File: config.mk
export PLATFORM = asap7
export DESIGN_NAME = fetch_stage_ctrl_flat
export DESIGN_NICKNAME = d
export VERILOG_FILES = /design/src/rtl/fetch_stage_ctrl_if.sv /design/src/rtl/fetch_stage_ctrl.sv /design/src/flat_wrapper.sv
export SDC_FILE = /design/constraint.sdc
export NUM_CORES = 1
export LEC_CHECK = 0
export BUFFER_PORTS_ARGS = -buffer_cell BUFx2_ASAP7_75t_R
export CELL_PAD_IN_SITES_DETAIL_PLACEMENT = 0
export CELL_PAD_IN_SITES_GLOBAL_PLACEMENT = 2
export CORE_MARGIN = 0.5
export CORE_UTILIZATION = 35
export CORNER = WC
export DETAILED_ROUTE_END_ITERATION = 6
export PLACE_DENSITY_LB_ADDON = 0.1
export SLEW_MARGIN = 40
export SYNTH_ARGS = -nofsm -noshare
export SYNTH_HDL_FRONTEND = slang
export SYNTH_SLANG_ARGS = --single-unit
File: constraint.sdc
# times in ps, capacitances in fF
create_clock -name clk -period 855 [get_ports clk]
set_input_delay 85.5 -clock clk [delete_from_list [all_inputs] [get_ports clk]]
set_output_delay 85.5 -clock clk [all_outputs]
set_load 5 [all_outputs]
File: src/rtl/fetch_stage_ctrl_if.sv
// Front-end bundle between fetch_stage_ctrl and the rest of the pipeline.
// Optional counter outputs exist only under FETCH_PERF_COUNTERS_EN.
interface fetch_stage_ctrl_if #(
  parameter int PC_WIDTH    = 16,
  parameter int INSTR_WIDTH = 16
);
  logic                   IF_stall;
  logic                   IF_branchTaken;
  logic [PC_WIDTH-1:0]    IF_branchTarget;
  logic                   IF_memBusy;
  logic [INSTR_WIDTH-1:0] IF_imemData;
  logic [PC_WIDTH-1:0]    IF_imemAddr;
  logic [INSTR_WIDTH-1:0] IF_instruction;
  logic [PC_WIDTH-1:0]    IF_pcPlus1;
  logic                   IF_valid;
`ifdef FETCH_PERF_COUNTERS_EN
  logic [15:0]            IF_stallCount;
  logic [15:0]            IF_flushCount;
  logic [15:0]            IF_starveCount;
`endif

  // Pipeline/memory side: drives hazards and read data, observes IF/ID.
  modport master (
    output IF_stall, IF_branchTaken, IF_branchTarget, IF_memBusy, IF_imemData,
    input  IF_imemAddr, IF_instruction, IF_pcPlus1, IF_valid
`ifdef FETCH_PERF_COUNTERS_EN
    , input IF_stallCount, IF_flushCount, IF_starveCount
`endif
  );

  // Fetch stage side.
  modport slave (
    input  IF_stall, IF_branchTaken, IF_branchTarget, IF_memBusy, IF_imemData,
    output IF_imemAddr, IF_instruction, IF_pcPlus1, IF_valid
`ifdef FETCH_PERF_COUNTERS_EN
    , output IF_stallCount, IF_flushCount, IF_starveCount
`endif
  );
endinterface

File: src/rtl/fetch_stage_ctrl.sv
// PC + IF/ID register owner; optional FETCH_PERF_COUNTERS_EN adds hazard counters.
// Latency: address in cycle N, instruction at IF/ID outputs in cycle N+1.
// Backpressure: stall holds PC and IF/ID, memBusy holds PC and inserts one bubble per cycle.
module fetch_stage_ctrl #(
  parameter int                     PC_WIDTH    = 16,
  parameter int                     INSTR_WIDTH = 16,
  parameter logic [PC_WIDTH-1:0]    RESET_PC    = '0,
  parameter logic [INSTR_WIDTH-1:0] NOP_INSTR   = INSTR_WIDTH'(16'h0800)
) (
  input  logic             clk,
  input  logic             rst,
  fetch_stage_ctrl_if.slave bus
);

  typedef enum logic [1:0] {BOOT, RUN, HOLD, STARVE} state_t;

  state_t                 state;
  logic [PC_WIDTH-1:0]    pc;
  logic [INSTR_WIDTH-1:0] instr;
  logic [PC_WIDTH-1:0]    pc_plus1;
  logic                   valid;

  // Fetch address is the PC register alone; the branch target only lands next cycle.
  assign bus.IF_imemAddr    = pc;
  assign bus.IF_instruction = instr;
  assign bus.IF_pcPlus1     = pc_plus1;
  assign bus.IF_valid       = valid;

  always_ff @(posedge clk) begin
    if (!rst) begin
      state    <= BOOT;
      pc       <= RESET_PC;
      instr    <= NOP_INSTR;
      pc_plus1 <= '0;
      valid    <= 1'b0;
    end else begin
      case (state)
        BOOT: state <= RUN;
        default: begin
          if (bus.IF_branchTaken) begin
            pc    <= bus.IF_branchTarget;
            instr <= NOP_INSTR;
            valid <= 1'b0;
            state <= RUN;
          end else if (bus.IF_stall) begin
            state <= HOLD;
          end else if (bus.IF_memBusy) begin
            instr <= NOP_INSTR;
            valid <= 1'b0;
            state <= STARVE;
          end else begin
            instr    <= bus.IF_imemData;
            pc_plus1 <= pc + PC_WIDTH'(1);
            valid    <= 1'b1;
            pc       <= pc + PC_WIDTH'(1);
            state    <= RUN;
          end
        end
      endcase
    end
  end

`ifdef FETCH_PERF_COUNTERS_EN
  logic [15:0] stall_cnt;
  logic [15:0] flush_cnt;
  logic [15:0] starve_cnt;

  assign bus.IF_stallCount  = stall_cnt;
  assign bus.IF_flushCount  = flush_cnt;
  assign bus.IF_starveCount = starve_cnt;

  // Counters follow the same priority as the action above and saturate at all-ones.
  always_ff @(posedge clk) begin
    if (!rst) begin
      stall_cnt  <= '0;
      flush_cnt  <= '0;
      starve_cnt <= '0;
    end else if (state != BOOT) begin
      if (bus.IF_branchTaken) begin
        if (flush_cnt != 16'hFFFF) flush_cnt <= flush_cnt + 16'd1;
      end else if (bus.IF_stall) begin
        if (stall_cnt != 16'hFFFF) stall_cnt <= stall_cnt + 16'd1;
      end else if (bus.IF_memBusy) begin
        if (starve_cnt != 16'hFFFF) starve_cnt <= starve_cnt + 16'd1;
      end
    end
  end
`endif

endmodule

File: src/flat_wrapper.sv
// flat-port wrapper written by rule: the top's interface ports become plain ports
module fetch_stage_ctrl_flat 
#(
  parameter int                     PC_WIDTH    = 16,
  parameter int                     INSTR_WIDTH = 16,
  parameter logic [PC_WIDTH-1:0]    RESET_PC    = '0,
  parameter logic [INSTR_WIDTH-1:0] NOP_INSTR   = INSTR_WIDTH'(16'h0800)
)
  (clk, rst, bus_IF_stall, bus_IF_branchTaken, bus_IF_branchTarget, bus_IF_memBusy, bus_IF_imemData, bus_IF_imemAddr, bus_IF_instruction, bus_IF_pcPlus1, bus_IF_valid);
  fetch_stage_ctrl_if #(.PC_WIDTH(PC_WIDTH), .INSTR_WIDTH(INSTR_WIDTH)) bus_i ();
  input  logic clk;
  input  logic rst;
  input wire logic [$bits(bus_i.IF_stall)-1:0] bus_IF_stall;
  input wire logic [$bits(bus_i.IF_branchTaken)-1:0] bus_IF_branchTaken;
  input wire logic [$bits(bus_i.IF_branchTarget)-1:0] bus_IF_branchTarget;
  input wire logic [$bits(bus_i.IF_memBusy)-1:0] bus_IF_memBusy;
  input wire logic [$bits(bus_i.IF_imemData)-1:0] bus_IF_imemData;
  output wire logic [$bits(bus_i.IF_imemAddr)-1:0] bus_IF_imemAddr;
  output wire logic [$bits(bus_i.IF_instruction)-1:0] bus_IF_instruction;
  output wire logic [$bits(bus_i.IF_pcPlus1)-1:0] bus_IF_pcPlus1;
  output wire logic [$bits(bus_i.IF_valid)-1:0] bus_IF_valid;
  assign bus_i.IF_stall = bus_IF_stall;
  assign bus_i.IF_branchTaken = bus_IF_branchTaken;
  assign bus_i.IF_branchTarget = bus_IF_branchTarget;
  assign bus_i.IF_memBusy = bus_IF_memBusy;
  assign bus_i.IF_imemData = bus_IF_imemData;
  assign bus_IF_imemAddr = bus_i.IF_imemAddr;
  assign bus_IF_instruction = bus_i.IF_instruction;
  assign bus_IF_pcPlus1 = bus_i.IF_pcPlus1;
  assign bus_IF_valid = bus_i.IF_valid;
  fetch_stage_ctrl #(.PC_WIDTH(PC_WIDTH), .INSTR_WIDTH(INSTR_WIDTH), .RESET_PC(RESET_PC), .NOP_INSTR(NOP_INSTR)) u_core (.clk(clk), .rst(rst), .bus(bus_i));
endmodule
After elaboration in Yosys (flattened, before gate mapping)
Cells that the tools add are included.
Cells by class
  add/subtract/negate cells: 1
  equal/unequal tests: 2
  muxes and demuxes: 13
  bitwise gates (word level): 5
  reductions and logical operators: 5
Operator list (number)
  $mux W16: 6
  $add A16 B1 Y16 const B: 1
  $mux W1: 5
  $not A1 Y1: 5
  $mux W2: 2
  $reduce_and A4 Y1: 1
  $reduce_and A3 Y1: 1
  $reduce_or A3 Y1: 1
  $logic_not A2 Y1: 1
  $ne A2 B1 Y1 const B: 1
  $ne A2 B2 Y1 const B: 1
  $reduce_and A2 Y1: 1
Word-level totals
  register bits after elaboration: 51
  bits of input ports: 37
  word-level logic and storage cells: 32

Depth between registers and ports, before layout
Gate-level depths: netlist (run 1).
  depth after elaboration: 4
  depth in mapped cells: 7
  mapped depth without buffers: 4

Worst setup path after synthesis (run 1)
Ideal clock, no wire load.
  path type: reg-to-reg
  from: register u_core.pc[5], in the netlist u_core.bus.IF_imemAddr[5]
  to: register u_core.pc_plus1[14], in the netlist u_core.bus.IF_pcPlus1[14]
  arrival: 400.1 ps
  data required time: 846.8 ps
  path slack: 446.7 ps
  stages on the path, launching flop included: 7
  clock period less this slack: 408.3 ps
  cell sequence: DFFHQNx1 OR4x1 BUFx2 OR2x2 OR5x1 AO32x1 BUFx3
On the way
  cells in the longest elaborated chain, start to end: 1
Ends and longest elaborated chain
  start, declared: line fetch_stage_ctrl.sv:18  | logic [PC_WIDTH-1:0] pc;
  start signal, assigned: line fetch_stage_ctrl.sv:41  | pc <= bus.IF_branchTarget;
  start signal, assigned: line fetch_stage_ctrl.sv:55  | pc <= pc + PC_WIDTH'(1);
  $add A16 B1 Y16: line fetch_stage_ctrl.sv:53  | pc_plus1 <= pc + PC_WIDTH'(1);
  end signal, assigned: line fetch_stage_ctrl.sv:53
  end, declared: line fetch_stage_ctrl.sv:20  | logic [PC_WIDTH-1:0] pc_plus1;
No other way between the ends.
A chain may end at the register's enable or synchronous reset.

Final worst setup path (run 1)
  from: register u_core.pc[0], in the netlist u_core.bus.IF_imemAddr[0]
  to: register u_core.pc[13], in the netlist u_core.bus.IF_imemAddr[13]
On the way
  cells in the longest elaborated chain, start to end: 4
Ends and longest elaborated chain
  $add A16 B1 Y16: line fetch_stage_ctrl.sv:55
  $mux W16: line fetch_stage_ctrl.sv:47  | end else if (bus.IF_memBusy) begin
  $mux W16: line fetch_stage_ctrl.sv:45  | end else if (bus.IF_stall) begin
  $mux W16: line fetch_stage_ctrl.sv:40  | if (bus.IF_branchTaken) begin
No other way between the ends. The select of a mux whose other input is x is not followed.

==> results of run 1 <==
how the worst max path moves through the flow:
stage | end | startpoint
5_1_grt | u_core.bus.IF_imemAddr[13] | u_core.bus.IF_imemAddr[0]
4_1_cts | u_core.bus.IF_imemAddr[13] | u_core.bus.IF_imemAddr[0]
3_3_place_gp | u_core.bus.IF_pcPlus1[15] | bus_IF_branchTaken
6_report | u_core.bus.IF_imemAddr[13] | u_core.bus.IF_imemAddr[0]
2_1_floorplan | u_core.bus.IF_pcPlus1[14] | u_core.bus.IF_imemAddr[5]
3_5_place_dp | u_core.bus.IF_pcPlus1[15] | bus_IF_branchTaken
flip-flops by register name, indices dropped and copies added (netlist names):
| signal | flops |
|---|---|
| u_core.bus.IF_pcPlus1 | 16 |
| u_core.bus.IF_instruction | 16 |
| u_core.state | 2 |
| u_core.bus.IF_imemAddr | 16 |
| u_core.bus.IF_valid | 1 |
metal layers:
layer	track usage	share of wire
M7	0	0
M4	0.0232	0.059
M3	0.166	0.49
M2	0.177	0.42
M5	0.0166	0.026
M6	0	0
area by class of cell:
| cell class | count | share of cell area |
|---|---|---|
| sequential | 51 | 0.313 |
| timing repair buffer | 97 | 0.152 |
| clock buffer | 8 | 0.0304 |
| tap | 78 | 0.0479 |
| multi-input combinational | 183 | 0.409 |
| inverter | 52 | 0.0482 |
per-stage QoR:
stage          power (mW)  hold slack, ps
5_1_grt             0.134            18.5
4_1_cts             0.131            5.07
3_5_place_dp       0.0867            99.9
2_1_floorplan      0.0810            80.0
6_report            0.130            24.3
3_3_place_gp       0.0863             100
kinds of logic (layout without fill, tap and decap cells):
group | Yosys count | after routing
XOR/XNOR | 3 | 3
flip-flops | 51 | 51
buffers and inverters | 85 | 157
AO/OA/AOI/OAI | 101 | 101
AND/OR/NAND/NOR | 79 | 79
power by group through the flow:
| stage | registers (mW) | logic (mW) | clock network [mW] |
|---|---|---|---|
| 3_3_place_gp | 0.0633 | 0.0231 | 0 |
| 5_1_grt | 0.0613 | 0.0248 | 0.0479 |
| 3_5_place_dp | 0.0632 | 0.0235 | 0 |
| 2_1_floorplan | 0.0626 | 0.0183 | 0 |
| 6_report | 0.0610 | 0.0236 | 0.0456 |
| 4_1_cts | 0.0610 | 0.0235 | 0.0462 |
worst max-delay path: cells and delay by family (launching register included):
kind                   cells  cell delay, ps
and+or+nand+nor            2             186
DFF                        1             141
buffers and inverters      2              94
AOI/OAI and AO/OA          2              77
cells in the final DEF (no fill, tap or decap), drive strengths merged, types with 3 or more instances in the layout:
cell | netlist | final
OAI21 | 5 | 5
OA21 | 16 | 16
AO21 | 25 | 25
OR3 | 10 | 10
OR4 | 5 | 5
AOI21 | 12 | 12
OA31 | 3 | 3
BUF | 33 | 105
AND3 | 12 | 12
OR5 | 3 | 3
OA211 | 12 | 12
AO32 | 17 | 17
NAND2 | 15 | 15
AO221 | 5 | 5
INV | 52 | 52
AND2 | 24 | 24
AOI221 | 3 | 3
OR2 | 3 | 3
DFFHQN | 51 | 51
==> impl.org, run 1 <==
** Timing
- Final hold viol count :: 0
- Time the final worst path needs with I/O delays and setup :: 522 ps
- The count of final max-slew check failures came to 0.
- Clock skew on the completed layout was measured at 11.0 ps.
- Setup violations remaining at the end of the flow were counted as 0.
- For this run, the top clock speed supported by timing is 1920 MHz.
- Setup repair after global routing missed its margin :: false
- Adding up every negative setup slack in the final design gives 0 ps.
- Measured against its own limit, the worst slew margin works out to 0.471.
- At the pin with the least slew margin, the transition time is 169 ps.
- Of the available clock period, the critical path in the final layout requires 0.610.
- Final Worst Setup Slack :: 333 ps

** Clocking
- Number of sinks on the clock net :: 51
- Count of instances resized after the clock tree is built :: 0
- Library cell used as clock root buffer :: BUFx2_ASAP7_75t_R
- Clock-pin slew was measured on the worst setup and hold paths at 78 ps.
- Inserted Clock Buffers :: 5
- Worst-Skew Late Latency :: 90 ps
- Number of buffers added for setup after CTS :: 0
- Count of hold buffers inserted by post-cts repair :: 0
- Maximum level of the CTS H-tree :: 2
- CTS max path bufs :: 2
- TritonCTS built the clock tree.

** Critical path
- Cell repeated most along the worst path :: BUFx3_ASAP7_75t_R
- Across all register-to-register paths, the minimum setup slack is 333 ps.
- CP Data Arrival Time :: 588 ps
- In this run the worst path has a maximum fanout of 10.
- At the worst endpoint, the required time is 921 ps.
- On the critical path, the stage with the largest delay is an instance of DFFHQNx1_ASAP7_75t_R.
- Type of the setup path with the least slack :: flop to flop
- In this run the critical register-to-register path is launched from u_core.bus.IF_imemAddr[0].
- The number of cells on the worst reg-to-reg path is 6.
- STA classifies the critical path endpoint as a flop.
- The critical path goes through OR4x1, BUFx3, BUFx3, OR5x1, AO221x1, AOI221x1.
- STA classifies the critical path startpoint as a flop.
- Critical R2R Capture :: u_core.bus.IF_imemAddr[13]
- For this run, the slowest stage of the critical path takes 141 ps.

** Floorplan
- From left edge to right edge, the die measures 11.6 µm.
- The initial utilization of the core area, before any placement, comes to 0.353.
- The die covers 134 µm².
- For this design the top-level I/O count stands at 86.
- Core region area :: 111 µm²
- Die height :: 11.6 µm
- # rows :: 39

** Power and ir drop
- Clk pwr share :: 0.351
- Cell internal power was estimated by the tool at 0.0954 mW.
- Of the total power, combinational logic draws 0.181.
- IR analysis of the VDD net gives a maximum drop of 889 µV.
- Net switching component of the power :: 0.0341 mW
- Reported leakage power :: 621 nW
- For this design the ratio of total power to cell area is 2740 mW/mm².
- Register share of total power :: 0.468
- Switching part of the total :: 0.262

** Worst hold path
- Along the worst hold path, the cell count comes to 3.
- In this run the most critical hold path is launched from bus_IF_branchTarget[11].
- Worst-case hold path end point :: u_core.bus.IF_imemAddr[11]
- The path class of the tightest hold or removal check is input port to flop.

** Logic synthesis
- Number of warnings printed during yosys synthesis :: 1
- Flip-flop cell with the highest count after synthesis :: DFFHQNx1_ASAP7_75t_R
- In the synthesized netlist, the number of instances is 319.
- Dividing the synthesized area by the synthesized cell count gives 0.123 µm².
- The share of synthesized area in the top cell type comes to 0.380.
- Of the total synthesized cell area, the portion taken by AND, OR, NAND and NOR gates is 0.186.
- Of the total synthesized cell area, the portion taken by full adders, half adders and majority gates is 0.
- By area the synthesized netlist is led by DFFHQNx1_ASAP7_75t_R (38%), INVx1_ASAP7_75t_R (5.8%), AO21x1_ASAP7_75t_R (5.6%).
- In the post-synthesis netlist, the cell with the most instances is INVx1_ASAP7_75t_R.
- Of the total synthesized cell area, the portion taken by XOR and XNOR cells is 0.0123.
- The synthesized netlist contains 29 unique library cells.
- Cell types with the highest counts after synthesis :: INVx1_ASAP7_75t_R (52), DFFHQNx1_ASAP7_75t_R (51), BUFx2_ASAP7_75t_R (29), AO21x1_ASAP7_75t_R (25), AND2x2_ASAP7_75t_R (24)
- Cell accounting for the most synthesized area :: DFFHQNx1_ASAP7_75t_R
- Seq cells post-synth :: 51
- Post-synth ARST share :: 0
- The share of the Yosys chip area taken by registers is 0.380.
- Share of the synthesized area in compound gates (AO/OA/AOI/OAI) :: 0.298
- Dominant combinational cell family by area after synthesis :: compound AO/OA/AOI/OAI gates
- Synthesized Nets :: 356
- Summing every instance area after synthesis gives 39.1 µm².

** Global route
- Wire length of the first global-routing pass :: 1360 µm
- Overall overflow remaining after global route :: 0
- Pin count of the biggest net entering global routing :: 47
- All-Layer GR Usage :: 0.0788
- Number of global-route vias before repair :: 2,848

** Detailed routing
- Count of routing violations after the opening detailed-route iteration :: 64
- Post-DR vias/cell :: 6.53
- For this run, design rule violations remaining after detail routing come to 0.
- WL final :: 876 µm
- Detailed-router iteration count before antenna repair :: 2
- Wire length on M4 :: 52 µm
- Routed length per instance :: 1.87 µm
- The count of nets left with antenna violations once routing finished came out at 0.
- Amount of wire on M3 after detailed routing :: 429 µm
- Via Count :: 3,061
- The detailed router put a total of 371 µm of wire on M2.

** Place
- Cell count after placement :: 458
- In this run the tool buffered the top-level ports with 85 buffer cells.
- Prior to clock tree synthesis, the placed netlist has a worst setup slack of 290 ps.
- The congestion estimate from routability-driven global placement came to 0.514.
- HPWL Detailed :: 629 µm
- The placed instances occupy a cell area of 45.8 µm².

** Layout
- FILL cells :: 652
- Final instance count without filler cells :: 469
- For this run, the post-layout net count is 427.
- The sequential cells in the finished layout cover a total of 14.9 µm².
- Relative area change from synthesis to final layout :: 21.4%
- Summed area of non-filler cells in the final layout :: 47.5 µm²
- Area occupied by multi-input gates :: 19.4 µm²
- Share of cells above drive strength 1 :: 0.427
- Inserted Diodes :: 0
- Share of the core filled with cells in the final layout :: 0.429

** Run status
- The flow ran to the end, and the final reports show no timing, DRC or antenna violations.

** Job
- Max-cap violations in this run came to 0.
Power figures use the tool's default switching activity.
==> run 2, diff against run 1 <==
- CORE_UTILIZATION: 35 -> 29
- clock period: 855 -> 470 ps (I/O delays scaled with it)
==> impl.org, run 2 (synthesized netlist as in run 1, its figures left out) <==
** Timing
- Fraction of the cycle the final worst path needs :: 0.864
- Final slew viol count :: 0
- Worst-case clock skew :: 6.06 ps
- Hold Worst Slack :: 10.1 ps
- Transition time at the pin with the least slew margin :: 170 ps
- In the final timing run, aggregate negative setup slack is 0 ps.
- The routed design could run at a clock period as short as 406 ps.
- For this run, the top clock speed supported by timing is 2460 MHz.
- Final Worst Setup Slack :: 63.7 ps
- Setup repair after global routing missed its margin :: false
- Setup violations remaining at the end of the flow were counted as 0.
- The final hold violation count came to 0.
- Measured against its own limit, the worst slew margin works out to 0.469.

** Power and ir drop
- Worst supply voltage drop on vdd :: 1220 µV
- Reported leakage power :: 618 nW
- Summing internal, switching and leakage power gives 0.221 mW.
- Power density over the cells :: 4620 mW/mm²

** Layout
- The library cells used most frequently in the layout, excluding fill and tap cells, are BUFx2_ASAP7_75t_R (103), INVx1_ASAP7_75t_R (51), DFFHQNx1_ASAP7_75t_R (51).
- Of the cells placed in the final design, the portion with a size suffix greater than 1 is 0.440.
- Relative area change from synthesis to final layout :: 22.5%
- Summed area of non-filler cells in the final layout :: 48.0 µm²
- Leaving out fill and tap cells, the most frequent cell in the layout is BUFx2_ASAP7_75t_R.
- The net count of the finished layout is 436.
- At the end of the flow the core is filled with cells to 0.366.
- 0 antenna diodes ended up in the layout.
- Final instance count without filler cells :: 484

** Place
- HPWL Detailed :: 674 µm
- Placed cell areas :: 46.3 µm²
- At the placement stage, the worst setup path has a slack of 69.5 ps.
- Cell count after placement :: 469
- Routability Congestion :: 0.535
- Buffers added on ports :: 85

** Global route
- Overall overflow remaining after global route :: 0
- In the global route stage, overall resource usage came out at 0.0718.
- Pin count of the biggest net entering global routing :: 31
- Number of global-route vias before repair :: 2,926
- The first global-routing pass estimated 1450 µm of wire.

** Critical path
- Worst reg2reg path depth :: 5
- For flop-to-flop paths, the worst setup slack is 64 ps.
- Along the worst path, the maximum fanout reaches 7.
- The most critical setup path has its endpoint at u_core.bus.IF_pcPlus1[12].
- In this run the worst setup path begins at u_core.bus.IF_imemAddr[4].
- STA classifies the critical path endpoint as a flop.
- STA puts the critical path data required time at 537 ps.
- STA classifies the critical path startpoint as a flop.
- In this run the critical register-to-register path is launched from u_core.bus.IF_imemAddr[4].
- At the worst endpoint, the arrival time is 474 ps.
- By startpoint and endpoint, the worst setup path is classified as flop to flop.
- Critical R2R Capture :: u_core.bus.IF_pcPlus1[12]

** Clocking
- Reg clk slew, reported paths :: 45 ps
- Clock tree from TritonCTS :: done
- Library cell used as clock root buffer :: BUFx4_ASAP7_75t_R
- The number of setup buffers added after CTS is 0.
- Clock tree synthesis inserted a total of 5 buffers.
- CTS max path bufs :: 2
- At the later pin of the worst-skew pair, clock insertion delay measures 86 ps.
- Maximum level of the CTS H-tree :: 2
- Number of sinks on the clock net :: 51

** Detailed routing
- For this block, the initial DRC count from the detailed router was 57.
- After detailed routing, the average wire length per cell comes to 1.90 µm.
- Via Count :: 3,099
- Number of remaining DRC errors :: 0
- Post-route antenna net violation count :: 0
- For this run, the detailed router's first-pass iteration total came to 4.
- In the routed layout, each cell is associated on average with a via count of 6.40.
- Summed over all layers, the routed wires come to 922 µm.

** Floorplan
- For this configuration, the core starts out at a cell density of 0.299.
- Row generation in the floorplan step produced 42 rows.
- Die height :: 12.6 µm
- After floorplanning, the core was sized to cover 131 µm².
- X dimension of the die :: 12.6 µm
- Ports placed on the boundary :: 86
- The floorplan step defined a die boundary enclosing 159 µm².

** Job
- Maximum Capacitance Violations :: 0

** Worst hold path
- Worst min path class :: input port to flop

** Run status
- The run finished with clean final reports.
-- run 2: layout make-up --
cell class              instances  area, µm²
clock buffers                   6      0.948
inverters                      52       2.29
fillers                       693       83.1
flip-flops and latches         51       14.9
well taps                      84       2.45
clock inverters                 2      0.146
repair buffers                106       7.83
multi-input cells             183       19.4
-- run 2: critical path, stage by stage, from the launching register on --
cell	delay [ps]
DFFHQNx1_ASAP7_75t_R	113
OR4x1_ASAP7_75t_R	99
NOR3x1_ASAP7_75t_R	44
BUFx2_ASAP7_75t_R	54
OA211x2_ASAP7_75t_R	45
OA21x2_ASAP7_75t_R	31
-- run 2: timing repair --
action	in CTS	in global routing
resized for setup	0	0
hold endpoints to repair	4	0
hold buffers	5	0
-- run 2: where the power goes --
group	internal, mW	leakage (nW)	switching [mW]	total [mW]
combinational	0.0189	464	0.0255	0.0448
clock	0.0333	20.3	0.0340	0.0673
sequential	0.106	134	0.00321	0.109
total	0.158	618	0.0627	0.221
-- run 2: how the worst min path moves through the flow --
stage	cells after the start	startpoint	slack [ps]	to
after detailed placement	2	bus_IF_stall	77	u_core.state[0]
after global routing	2	bus_IF_memBusy	6	u_core.state[1]
after floorplan	1	bus_IF_stall	41	u_core.state[0]
final	4	bus_IF_imemData[11]	10	u_core.bus.IF_instruction[11]
after CTS	2	bus_IF_memBusy	8	u_core.state[1]
after global placement	2	bus_IF_stall	76	u_core.state[0]
-- run 2: layer usage --
metal  track usage  wire length (µm)
M2           0.173               414
M5          0.0213                28
M6               0                 0
M3           0.135               418
M7               0                 0
M4          0.0214                61
==> run 3, diff against run 2 <==
- CORE_MARGIN: 0.5 -> 1.5
==> impl.org, run 3 (synthesized netlist as in run 1, its figures left out) <==
** Layout
- Commonest cells after routing, fill and taps aside :: BUFx2_ASAP7_75t_R (102), INVx1_ASAP7_75t_R (51), DFFHQNx1_ASAP7_75t_R (51)
- The multi-input combinational cells in the finished layout cover a total of 19.4 µm².
- Across the whole layout, storage elements account for 14.9 µm².
- Relative area change from synthesis to final layout :: 21.8%
- The library cell used most frequently in the layout, excluding fill and tap cells, is BUFx2_ASAP7_75t_R.
- After filler insertion, the fill cell instance count of the layout stands at 694.
- Of the cells placed in the final design, the portion with a size suffix greater than 1 is 0.439.
- At the end of the flow, the number of nets in the layout was 435.
- 0 antenna diodes ended up in the layout.

** Floorplan
- Die height :: 14.6 µm
- Die Outline Area :: 214 µm²
- The initial utilization of the core area, before any placement, comes to 0.299.
- The total area inside the core boundary comes to 131 µm².
- 86 I/O pins were placed.
- In this run the horizontal extent of the chip is 14.6 µm.
- # rows :: 42

** Power and ir drop
- Worst supply voltage drop on vdd :: 1490 µV
- The completed layout was analyzed and its total power is 0.213 mW.
- Reported leakage power :: 611 nW
- Power density over the cells :: 4460 mW/mm²

** Timing
- Worst-case clock skew :: 6.21 ps
- Final setup TNS :: 0 ps
- The worst path in the final design needs a cycle of 413 ps, including I/O delays and setup.
- The final hold violation count is 0.
- Setup repair after global routing left no endpoint under its margin.
- Rel. slew slack :: 0.475
- Final slew viol count :: 0
- Setup violations remaining at the end of the flow were counted as 0.
- Max Fclk :: 2420 MHz
- Dividing the final minimum period by the clock period gives 0.879.
- Transition time at the pin with the least slew margin :: 168 ps
- Final Worst Setup Slack :: 56.9 ps

** Place
- Detailed placement finished with a half-perimeter wire length of 764 µm.
- At the placement stage, the worst setup path has a slack of 62.9 ps.
- Buffers added on ports :: 85
- Routability Congestion :: 0.521

** Critical path
- At the worst endpoint, the arrival time is 498 ps.
- The worst setup path is captured at a flop.
- The signal on the critical path passes through OR4x1, OR5x1, OA211x2, OA21x2.
- Cell with the largest stage delay on the worst path :: OR4x1_ASAP7_75t_R
- Largest stage delay on the critical path :: 109 ps
- The endpoint identified for the worst register-to-register timing path is u_core.bus.IF_imemAddr[12].
- Counting cells, the worst reg-to-reg path comes to 4.
- Type of the setup path with the least slack :: flop to flop
- Startpoint of the worst register-to-register path :: u_core.bus.IF_imemAddr[3]
- Sort of element at the start of the critical path :: flop
- Req. time, crit path :: 555 ps
- Of all nets on the critical path, the largest fanout is 10.
- In this run the register-to-register setup slack is 57 ps.

** Clocking
- Reg clk slew, reported paths :: 44 ps
- Clock tree from TritonCTS :: done
- Count of instances resized after the clock tree is built :: 0
- Count of hold buffers inserted by post-cts repair :: 3
- Number of buffers added for setup after CTS :: 0
- The root buffer cell chosen for the clock tree is BUFx4_ASAP7_75t_R.
- Number of sinks on the clock net :: 51
- Maximum level of the CTS H-tree :: 2
- CTS max path bufs :: 2
- In this run, CTS created clock tree buffers numbering 5.
- Worst-Skew Late Latency :: 86 ps

** Global route
- The via count of the first global-routing pass is 2,827.
- Summed over all layers, the global routing overflow is 0.
- In the global route stage, overall resource usage came out at 0.0573.
- Pin count of the biggest net entering global routing :: 31
- The first global-routing pass estimated 1530 µm of wire.

** Detailed routing
- For this run, the detailed router's first-pass iteration total came to 4.
- In this run the remaining antenna-violating nets after routing total 0.
- In the routed layout, each cell is associated on average with a via count of 6.25.
- In the routed design, unresolved DRC markers number 0.
- After the first detailed-routing iteration, the DRC count stood at 100.
- WL final :: 1020 µm
- After detailed routing, the average wire length per cell comes to 2.10 µm.
- Across all layers, the routed design uses 3,018 vias.

** Job
- Across the run, the number of max-cap violations was 0.

** Worst hold path
- The tightest min-delay check is of the input port to flop type.
- Counting instances, the worst hold path has a depth of 3.
- Worst-case hold path end point :: u_core.bus.IF_imemAddr[13]
- Worst min-delay path startpoint :: bus_IF_branchTarget[13]

** Run status
- Result of the run :: complete, no violations
## run 3: per-layer routing
metal | global-route usage | routed length, µm | vias up
M1 | - | - | 1248
M2 | 0.133 | 443 | 1605
M3 | 0.108 | 460 | 127
M4 | 0.0208 | 72 | 38
M5 | 0.0188 | 39 | 0
M6 | 0 | 0 | 0
M7 | 0 | 0 | -
## run 3: metrics by stage
stage / instances / hold WS (ps) / cell area [µm²] / util
after floorplan: 319 / 41.5 / 39.1 / -
after global placement: 469 / 76.8 / 46.3 / 0.353
after detailed placement: 469 / 76.5 / 46.3 / 0.353
after CTS: 480 / 0.0702 / 47.4 / 0.362
after global routing: 483 / 2.02 / 47.7 / 0.364
final: 483 / 3.30 / 47.7 / 0.364
## run 3: final cells by class
class                      count  share of cell area
multi-input combinational    183               0.407
inverter                      52              0.0480
clock buffer                   7              0.0174
tap                           84              0.0514
clock inverter                 1             0.00153
sequential                    51               0.312
timing repair buffer         105               0.162
## run 3: how the worst max path moves through the flow
stage | start | end | slack [ps]
2_1_floorplan | u_core.bus.IF_imemAddr[5] | u_core.bus.IF_pcPlus1[14] | 62
3_3_place_gp | u_core.bus.IF_imemAddr[5] | u_core.bus.IF_imemAddr[15] | 67
3_5_place_dp | u_core.bus.IF_imemAddr[3] | u_core.bus.IF_imemAddr[12] | 63
4_1_cts | u_core.bus.IF_imemAddr[5] | u_core.bus.IF_pcPlus1[14] | 57
5_1_grt | u_core.bus.IF_imemAddr[5] | u_core.bus.IF_pcPlus1[12] | 38
6_report | u_core.bus.IF_imemAddr[3] | u_core.bus.IF_imemAddr[12] | 57
## run 3: report_power, final
group	switching (mW)	total [mW]	leakage [nW]	internal [mW]
clock network	0.0327	0.0585	15.4	0.0258
registers	0.00353	0.110	134	0.106
logic	0.0252	0.0444	462	0.0187
## run 3: critical path, delay by kind of cell, from the launching register on
family,cells,cell delay [ps]
and+or+nand+nor,2,205
DFF,1,106
AOI/OAI and AO/OA,2,101
